**src/rtl/fp_divider.sv**
```systemverilog
// fp_divider: iterative IEEE-754 single-precision divider, divOut = op1 / op2.
// A radix-2 restoring mantissa divider produces one quotient bit per cycle.
// Rounding is truncation. Overflow gives a signed infinity and underflow a
// signed zero. Denormal inputs count as zero, and no denormals are produced.
//
// Ports:
//   clk    - system clock, rising edge
//   rst    - asynchronous active-high reset
//   start  - request; sampled only while idle
//   op1    - dividend (binary32), captured on the accepting edge
//   op2    - divisor  (binary32), captured on the accepting edge
//   busy   - high from the cycle after acceptance until the done cycle
//   done   - one-cycle pulse; divOut is valid in that cycle
//   divOut - registered result, held until the next done
//
// Flow: IDLE -> CLASS (decode the latched operands) -> SPEC or DIV -> NORM -> IDLE.
// The CLASS cycle is why a special result appears 2 edges after acceptance
// and a computed result appears 27 edges after acceptance.

module fp_divider #(
    parameter int QBITS = 25
) (
    input  logic        clk,
    input  logic        rst,
    input  logic        start,
    input  logic [31:0] op1,
    input  logic [31:0] op2,
    output logic        busy,
    output logic        done,
    output logic [31:0] divOut
);

    typedef enum logic [2:0] {
        IDLE  = 3'd0,
        CLASS = 3'd1,
        SPEC  = 3'd2,
        DIV   = 3'd3,
        NORM  = 3'd4
    } state_t;

    // ------------------------------------------------------------------
    // Operand classification helpers
    // ------------------------------------------------------------------
    function automatic logic is_nan(input logic [31:0] x);
        return (x[30:23] == 8'hFF) && (x[22:0] != 23'h0);
    endfunction

    function automatic logic is_inf(input logic [31:0] x);
        return (x[30:23] == 8'hFF) && (x[22:0] == 23'h0);
    endfunction

    // A zero exponent covers both true zeros and denormals.
    function automatic logic is_zero(input logic [31:0] x);
        return (x[30:23] == 8'h00);
    endfunction

    function automatic logic is_special(input logic [31:0] a, input logic [31:0] b);
        return is_nan(a) || is_nan(b) || is_inf(a) || is_inf(b) ||
               is_zero(a) || is_zero(b);
    endfunction

    // Special results, checked in priority order.
    function automatic logic [31:0] special_result(input logic [31:0] a,
                                                   input logic [31:0] b,
                                                   input logic        s);
        logic [31:0] r;
        if (is_nan(a) || is_nan(b)) begin
            r = 32'h7FC0_0000;
        end else if ((is_zero(a) && is_zero(b)) || (is_inf(a) && is_inf(b))) begin
            r = 32'h7FC0_0000;
        end else if (is_inf(a)) begin
            r = {s, 8'hFF, 23'h0};
        end else if (is_zero(b)) begin
            r = {s, 8'hFF, 23'h0};
        end else begin
            // The two remaining cases are 0/x and x/inf. Both give a signed zero.
            r = {s, 31'h0};
        end
        return r;
    endfunction

    // ------------------------------------------------------------------
    // State and datapath registers
    // ------------------------------------------------------------------
    state_t      state_r, state_n;
    logic [31:0] a_r, a_n;
    logic [31:0] b_r, b_n;
    logic        sign_r, sign_n;
    logic [24:0] rem_r, rem_n;      // remainder is always < 2 * divisor
    logic [23:0] dvs_r, dvs_n;      // divisor significand with hidden bit
    logic [QBITS-1:0] q_r, q_n;
    logic [4:0]  cnt_r, cnt_n;
    logic        busy_r, busy_n;
    logic        done_r, done_n;
    logic [31:0] out_r, out_n;

    // Datapath helper signals
    logic [24:0]       rem_sub;
    logic              q_bit;
    logic signed [9:0] exp_raw;
    logic signed [9:0] exp_adj;
    logic [22:0]       mant;
    logic [31:0]       norm_result;

    assign busy   = busy_r;
    assign done   = done_r;
    assign divOut = out_r;

    // Register update with asynchronous reset of all state.
    always_ff @(posedge clk or posedge rst) begin
        if (rst) begin
            state_r <= IDLE;
            a_r     <= 32'h0;
            b_r     <= 32'h0;
            sign_r  <= 1'b0;
            rem_r   <= 25'h0;
            dvs_r   <= 24'h0;
            q_r     <= '0;
            cnt_r   <= 5'd0;
            busy_r  <= 1'b0;
            done_r  <= 1'b0;
            out_r   <= 32'h0;
        end else begin
            state_r <= state_n;
            a_r     <= a_n;
            b_r     <= b_n;
            sign_r  <= sign_n;
            rem_r   <= rem_n;
            dvs_r   <= dvs_n;
            q_r     <= q_n;
            cnt_r   <= cnt_n;
            busy_r  <= busy_n;
            done_r  <= done_n;
            out_r   <= out_n;
        end
    end

    // Restoring step: compare, conditionally subtract, and emit the quotient bit.
    always_comb begin
        rem_sub = rem_r;
        q_bit   = 1'b0;
        if (rem_r >= {1'b0, dvs_r}) begin
            rem_sub = rem_r - {1'b0, dvs_r};
            q_bit   = 1'b1;
        end else begin
            rem_sub = rem_r;
            q_bit   = 1'b0;
        end
    end

    // Normalisation and exponent range check on the finished quotient.
    always_comb begin
        exp_raw = $signed({2'b00, a_r[30:23]}) - $signed({2'b00, b_r[30:23]}) + 10'sd127;
        exp_adj = exp_raw;
        mant    = 23'h0;
        if (q_r[24]) begin
            mant    = q_r[23:1];
            exp_adj = exp_raw;
        end else begin
            // The mantissa ratio is below 1, so shift one place and lower the exponent.
            mant    = q_r[22:0];
            exp_adj = exp_raw - 10'sd1;
        end
        if (exp_adj > 10'sd254) begin
            norm_result = {sign_r, 8'hFF, 23'h0};
        end else if (exp_adj < 10'sd1) begin
            norm_result = {sign_r, 31'h0};
        end else begin
            norm_result = {sign_r, exp_adj[7:0], mant};
        end
    end

    // Next-state and register-input logic for the FSM.
    always_comb begin
        state_n = state_r;
        a_n     = a_r;
        b_n     = b_r;
        sign_n  = sign_r;
        rem_n   = rem_r;
        dvs_n   = dvs_r;
        q_n     = q_r;
        cnt_n   = cnt_r;
        busy_n  = busy_r;
        done_n  = 1'b0;
        out_n   = out_r;

        case (state_r)
            IDLE: begin
                if (start) begin
                    a_n     = op1;
                    b_n     = op2;
                    sign_n  = op1[31] ^ op2[31];
                    busy_n  = 1'b1;
                    state_n = CLASS;
                end else begin
                    state_n = IDLE;
                end
            end
            CLASS: begin
                if (is_special(a_r, b_r)) begin
                    state_n = SPEC;
                end else begin
                    rem_n   = {2'b01, a_r[22:0]};
                    dvs_n   = {1'b1, b_r[22:0]};
                    q_n     = '0;
                    cnt_n   = 5'd24;
                    state_n = DIV;
                end
            end
            SPEC: begin
                out_n   = special_result(a_r, b_r, sign_r);
                done_n  = 1'b1;
                busy_n  = 1'b0;
                state_n = IDLE;
            end
            DIV: begin
                // rem_sub < divisor < 2^24, so dropping bit 24 on the shift is safe.
                rem_n = {rem_sub[23:0], 1'b0};
                q_n   = {q_r[QBITS-2:0], q_bit};
                if (cnt_r == 5'd0) begin
                    state_n = NORM;
                end else begin
                    cnt_n = cnt_r - 5'd1;
                end
            end
            NORM: begin
                out_n   = norm_result;
                done_n  = 1'b1;
                busy_n  = 1'b0;
                state_n = IDLE;
            end
            default: begin
                state_n = IDLE;
                busy_n  = 1'b0;
            end
        endcase
    end

endmodule

```
**config.mk**
```make
export PLATFORM = ihp-sg13g2
export DESIGN_NAME = fp_divider
export DESIGN_NICKNAME = d
export VERILOG_FILES = /design/src/rtl/fp_divider.sv
export SDC_FILE = /design/constraint.sdc
export NUM_CORES = 1
export LEC_CHECK = 0
export ABC_CLOCK_PERIOD_IN_PS = 7900
export BUFFER_PORTS_ARGS = -buffer_cell sg13g2_buf_2
export CAP_MARGIN = 10
export CORE_MARGIN = 25
export CORE_UTILIZATION = 50
export DETAILED_ROUTE_END_ITERATION = 10
export PLACE_DENSITY = 0.7
export SYNTH_ARGS = -nofsm -noshare
export SYNTH_HDL_FRONTEND = slang
export SYNTH_SLANG_ARGS = --single-unit
```
**constraint.sdc**
```tcl
create_clock -name clk -period 7.9 [get_ports clk]
set_input_delay 0.79 -clock clk [delete_from_list [all_inputs] [get_ports clk]]
set_output_delay 0.79 -clock clk [all_outputs]
set_load 0.02 [all_outputs]
```
==> results of run 1 <==
kinds of logic (layout without fill, tap and decap cells):
family	after synthesis	in the layout	share of synthesized area
compound gates	217	217	0.111
xor+xnor	51	51	0.0387
buf+inv	163	321	0.0713
flops	179	179	0.458
mux	127	127	0.120
simple gates	420	420	0.201
final cells by class:
cell class	instances	share of cell area
multi-input cells	815	0.423
clock inverters	13	0.00332
repair buffers	197	0.0756
inverters	62	0.0159
clock buffers	49	0.0706
flip-flops and latches	179	0.412
metal layers:
layer	wire length (µm)	vias up	global-route usage
Metal5	21	-	0
Metal4	953	4	0.000283
Metal3	16600	178	0.129
Metal2	17300	3821	0.175
Metal1	-	4447	-
worst register-to-register path: cells and delay by family, from the launching register on:
kind	cells	stage delay (ps)
flops	1	250
xor+xnor	2	310
simple gates	5	790
buf+inv	3	590
compound gates	4	530
final timing paths:
check | startpoint | to | slack, ps | cells after the start
setup / recovery | a_r[24] | divOut[3] | 5300 | 14
hold / removal | divOut[7] | divOut[7] | 280 | 2
setup reg to reg | a_r[24] | divOut[3] | 5300 | 14
hold reg to reg | divOut[7] | divOut[7] | 280 | 2
max in group asynchronous | rst | a_r[17] | 5930 | 7
min in group asynchronous | rst | divOut[2] | 760 | 2
power by group through the flow:
stage,clock network [mW],registers (mW),logic [mW]
3_5_place_dp,0,1.95,1.76
2_1_floorplan,0,1.84,1.60
5_1_grt,0.950,1.98,1.97
4_1_cts,0.911,1.94,1.78
3_3_place_gp,0,1.95,1.74
6_report,0.901,1.94,1.79
cells in the final DEF (no fill, tap or decap), types with 2 or more instances in the layout:
cell type    n
a21o_1      13
a21oi_1     41
a21oi_2      2
a221oi_1    13
a22oi_1     17
and2_1      22
and3_1       9
and4_1      11
buf_1       97
buf_16      16
buf_2      100
buf_8       33
dfrbpq_1   179
inv_1       74
mux2_1     127
nand2_1     82
nand2b_1    37
nand2b_2     2
nand3_1     53
nand3b_1    11
nand4_1     20
nor2_1      58
nor2_2       3
nor2b_1     29
nor2b_2      3
nor3_1      38
nor4_1      25
o21ai_1    131
or2_1        7
or3_1        6
xnor2_1     38
xor2_1      13
state kept, by name, indices dropped and copies added, names as in the netlist:
| register | flops |
|---|---|
| a_r | 31 |
| cnt_r | 5 |
| busy | 1 |
| done | 1 |
| b_r | 31 |
| state_r | 3 |
| sign_r | 1 |
| dvs_r | 24 |
| q_r | 25 |
| rem_r | 25 |
| divOut | 32 |
stage by stage:
stage | cells | hold WS [ps] | instance area [µm²] | setup WS, ps | utilization
CTS | 1315 | 283 | 21300 | 5310 | 0.567
floorplan | 1157 | 263 | 19100 | 3860 | -
finish | 1315 | 278 | 21300 | 5300 | 0.567
global placement | 1253 | 273 | 19700 | 5390 | 0.525
detailed placement | 1253 | 275 | 19700 | 5320 | 0.525
global route | 1315 | 297 | 21300 | 5100 | 0.567
==> reports/summary.txt, run 1 <==
peak supply drop -> 3.90 mV
Pwr Total -> 4.64 mW
syn_area_per_cell -> 16.5 µm²
Synth area leaders -> dfrbpq_1 46%, mux2_1 12%, o21ai_1 6.2%
initial antenna violation count -> 0
hold crit path type -> register to register
max-slew violation count -> 0
WS Path Type -> register to register
power share of the combinational group -> 0.387
Mapped Nets -> 1,224
WP data required -> 8150 ps
total grt overflow -> 0
cts hold-fix bufs -> 0
Max Clk Rate -> 384 MHz
WL final -> 34.9 mm
Synth top area share -> 0.458
max-fanout violation count -> 1
Root Buffer -> buf_8
Initial Utilization -> 0.510
most frequent cell after synthesis -> dfrbpq_1
cell row count -> 51
Int Power -> 3.13 mW
P_sw -> 1.51 mW
DRC viols -> 0
Yosys cell types -> 38
fin nets -> 1,371
clock buffer depth -> 3
final clock skew -> 7.99 ps
dominant synthesized flop cell -> dfrbpq_1
Pre-Repair DR Iteration Count -> 5
vias post-DR -> 8,450
P&R area growth vs syn -> 11.3%
Clock power frac -> 0.194
Hold Fails Final Rpt -> 0
Seq. cell area -> 8770 µm²
I/O pin count -> 101
CP cell instances -> buf_1 > xnor2_1 > nand3_1 > nand3_1 > and2_1 > a221oi_1 > xor2_1 > nor4_2 > a221oi_1 > or3_1 > o21ai_1 > buf_1 > buf_1 > o21ai_1
CP max stage cell -> dfrbpq_1
Leak -> 1150 nW
# Post-CTS Setup Buffers -> 0
Routed Antenna Nets -> 0
CTS tree -> done
Die X -> 246 µm
maximum number of pins on one net before global-route repair -> 17
# port buffers -> 100
mapped cell area -> 19,100 µm²
ant diodes -> 0
relative slew slack -> 0.819
Yosys top cell by area -> dfrbpq_1
Sequential Power Share -> 0.419
Final setup viols -> 0
share of layout cells above drive strength 1 -> 0.124
yosys warns -> 1
# Taps -> 0
max cap viols -> 0
H-tree depth -> 5
minimum clock period after layout -> 2600 ps
Slew @ Worst Pin -> 454 ps
clk sinks -> 179
critical path launch point type -> register
multi-input logic area -> 9010 µm²
Worst setup EP type -> register
Clock Latency Late Sink -> 370 ps
Crit Path Max Fanout -> 8
Seq/Total Area, Yosys -> 0.458
cell count after synthesis -> 1,157
core footprint -> 37,600 µm²
pwr/cell area -> 218 nW/µm²
Final GP Congestion -> 0.508
Resized cells post-CTS -> 0
crit share post-route -> 0.330
cell family with most CP delay -> simple AND/OR/NAND/NOR gates
status -> finished, violations left
gr usage total -> 0.0752
drt via density -> 6.43
Filler cells -> 2,026
Reg clk slew, reported paths -> 30 ps
Die Y -> 246 µm
number of synthesized register bits -> 179
DRT iter0 DRCs -> 332
Avg WL per Cell -> 26.5 µm
crit-path most repeated cell -> buf_1
TNS Setup -> 0 ps
RSZ-0062 raised after global routing -> no
first-pass GRT wire length -> 55.3 mm
slowest stage delay, CP -> 250 ps
crit path DAT -> 2850 ps
total CTS buffers -> 49
Die Area -> 60,400 µm²
switching share of power -> 0.325
vias in the first global route -> 8,731
CP bufs+invs -> 3
Detailed Place HPWL -> 26.8 mm
failing checks -> max-fanout violations
synth cell count leaders -> 179 x dfrbpq_1, 131 x o21ai_1, 127 x mux2_1
(Power assumes the default switching activity.)
==> run 2: changes to the inputs <==
--- a/config.mk
+++ b/config.mk
@@ -5,13 +5,13 @@
 export SDC_FILE = /design/constraint.sdc
 export NUM_CORES = 1
 export LEC_CHECK = 0
-export ABC_CLOCK_PERIOD_IN_PS = 7900
+export ABC_CLOCK_PERIOD_IN_PS = 2310
 export BUFFER_PORTS_ARGS = -buffer_cell sg13g2_buf_2
 export CAP_MARGIN = 10
 export CORE_MARGIN = 25
 export CORE_UTILIZATION = 50
 export DETAILED_ROUTE_END_ITERATION = 10
-export PLACE_DENSITY = 0.7
+export PLACE_DENSITY = 0.73
 export SYNTH_ARGS = -nofsm -noshare
 export SYNTH_HDL_FRONTEND = slang
 export SYNTH_SLANG_ARGS = --single-unit
==> constraint.sdc (replaced) <==
create_clock -name clk -period 2.31 [get_ports clk]
set_input_delay 0.231 -clock clk [delete_from_list [all_inputs] [get_ports clk]]
set_output_delay 0.231 -clock clk [all_outputs]
set_load 0.02 [all_outputs]
==> reports/summary.txt, run 2 (synthesized netlist as in run 1, its figures left out) <==
status -> finished, violations left
failing checks -> max-fanout violations
Worst setup EP type -> register
WL final -> 36.1 mm (+3.6%)
Routed Antenna Nets -> 0 (unchanged)
minimum clock period after layout -> 2240 ps (-368 ps)
crit-path most repeated cell -> a221oi_1
Initial Utilization -> 0.510 (unchanged)
Leak -> 1130 nW (-2.1%)
ant diodes -> 0 (unchanged)
max layer used -> Metal4
Max Clk Rate -> 447 MHz (+16%)
P&R area growth vs syn -> 14.6%
initial antenna violation count -> 0 (unchanged)
critical path launch point type -> register
slowest stage delay, CP -> 220 ps (-30 ps)
number of flip-flops in the largest register -> 32 (unchanged)
Metal3 Routed Length -> 16.9 mm (+2.0%)
first-pass GRT wire length -> 56.8 mm (+2.6%)
wl on Metal2 -> 18.4 mm (+6.5%)
core footprint -> 37,600 µm² (unchanged)
final clock skew -> 16.2 ps (+8.17 ps)
crit path DAT -> 2490 ps (-360 ps)
most frequent cells in the layout -> 171 x dfrbpq_1, 131 x o21ai_1, 130 x buf_1
# port buffers -> 100 (unchanged)
Seq. cell area -> 8780 µm² (+0.17%)
cell row count -> 51 (unchanged)
clk sinks -> 179 (unchanged)
total grt overflow -> 0 (unchanged)
peak supply drop -> 16.5 mV (+320%)
max cap viols -> 0 (unchanged)
vias post-DR -> 8,722 (+3.2%)
multi-input logic area -> 9060 µm² (+0.50%)
# Taps -> 0 (unchanged)
H-tree depth -> 5 (unchanged)
Filler cells -> 1,953 (-3.6%)
WP data required -> 2560 ps (-5590 ps)
DRC viols -> 0 (unchanged)
Metal4 WL -> 788 µm (-17%)
clock buffer depth -> 3 (unchanged)
Detailed Place HPWL -> 27.8 mm (+3.6%)
pwr/cell area -> 743 nW/µm² (+240%)
share of layout cells above drive strength 1 -> 0.144 (+0.0196)
Slew @ Worst Pin -> 388 ps (-66.1 ps)
Crit Path Max Fanout -> 7 (-1)
Final setup viols -> 0 (unchanged)
Hold Fails Final Rpt -> 0 (unchanged)
Avg WL per Cell -> 26.3 µm (-0.68%)
Die Y -> 246 µm (unchanged)
Setup WS pre-CTS -> 13.4 ps (-5310 ps)
total CTS buffers -> 49 (unchanged)
Reg clk slew, reported paths -> 30 ps (about the same)
Final Worst Setup Slack -> 74.4 ps (-5220 ps)
WS Path Type -> register to register
commonest non-fill, non-tap cell in the layout -> dfrbpq_1
Root Buffer -> buf_8
maximum number of pins on one net before global-route repair -> 17 (unchanged)
hold crit path type -> primary input to register
fin nets -> 1,428 (+4.2%)
Pwr Total -> 16.3 mW (+250%)
max-fanout violation count -> 1 (unchanged)
max-slew violation count -> 0 (unchanged)
DRT iter0 DRCs -> 420 (+27%)
CP cell instances -> nor2b_2 > buf_1 > a21oi_1 > a221oi_1 > nand3b_1 > buf_2 > nand4_1 > and4_1 > a221oi_1 > a221oi_1 > or3_1 > o21ai_1 > buf_8 > buf_1 > o21ai_1
I/O pin count -> 101 (unchanged)
Die Area -> 60,400 µm² (unchanged)
R2R setup slack -> 70 ps (-5220 ps)
vias in the first global route -> 8,855 (+1.4%)
relative slew slack -> 0.845 (+0.0263)
Clock Latency Late Sink -> 380 ps (about the same)
CTS tree -> done
drt via density -> 6.36 (-1.1%)
Final GP Congestion -> 0.506 (-0.26%)
Die X -> 246 µm (unchanged)
crit share post-route -> 0.968 (+0.638)
Pre-Repair DR Iteration Count -> 4 (-1)
gr usage total -> 0.0779 (+0.00272)
CP max stage cell -> a221oi_1
## run 2: cell types whose count changed in the layout (fill, tap and decap cells not counted), moves of 2 or more
| cell | change |
|---|---|
| buf_1 | +33 |
| buf_2 | +11 |
| dfrbpq_1 | -8 |
| dfrbpq_2 | +8 |
| dlygate4sd3_1 | +8 |
| buf_8 | +3 |
| nand2b_1 | -3 |
| nand2b_2 | +3 |
| buf_4 | +2 |
| nor2b_1 | -2 |
| nor2b_2 | +2 |
## run 2: stage by stage
| step | instance area, µm² | hold slack, ps | TNS, ps | std cells | util |
|---|---|---|---|---|---|
| 2_1_floorplan | 19100 | 263 | 0 | 1157 | - |
| 3_3_place_gp | 20000 | 271 | 0 | 1278 | 0.531 |
| 3_5_place_dp | 20000 | 275 | 0 | 1278 | 0.531 |
| 4_1_cts | 21600 | 11.5 | 0 | 1342 | 0.574 |
| 5_1_grt | 21900 | 0.219 | -92.7 | 1372 | 0.584 |
| 6_report | 21900 | 44.1 | 0 | 1372 | 0.584 |
## run 2: path summary, 6_finish.rpt
path                       startpoint    endpoint  cells after the start
setup / recovery              b_r[24]  divOut[13]                     15
hold / removal                op1[13]     a_r[13]                      2
setup reg to reg              b_r[24]  divOut[13]                     15
hold reg to reg                  busy        busy                      2
max in group asynchronous         rst        done                      5
min in group asynchronous         rst   dvs_r[15]                      2
## run 2: layer usage
metal / global-route usage / vias up
Metal1: - / 4574
Metal2: 0.183 / 3989
Metal3: 0.133 / 159
Metal4: 0.000495 / 0
Metal5: 0 / -
## run 2: worst max-delay path: cells and delay by family, from the launching register on
family / cells / cell delay, ps
flip-flops: 1 / 210
buffers and inverters: 4 / 430
AND/OR/NAND/NOR: 5 / 670
AO/OA/AOI/OAI: 6 / 800
## run 2: cell type report
cell class,count,area share
Timing Repair Buffer,254,0.0994
Multi-Input combinational cell,815,0.413
Clock inverter,13,0.00323
Clock buffer,49,0.0686
Inverter,62,0.0155
Sequential cell,179,0.400
## run 2: what timing repair did
item                                   CTS  global route
resized for setup                        0            24
endpoints found under the hold margin    0             8
pin swaps                                1            14
hold buffers                             0             8
setup buffers                            2            23
setup endpoints to repair                4            49
## run 2: report_power, final
group	total, mW	internal (mW)	switching (mW)
Clock	3.09	2.07	1.01
Combinational	6.61	3.09	3.52
Sequential	6.61	5.83	0.780
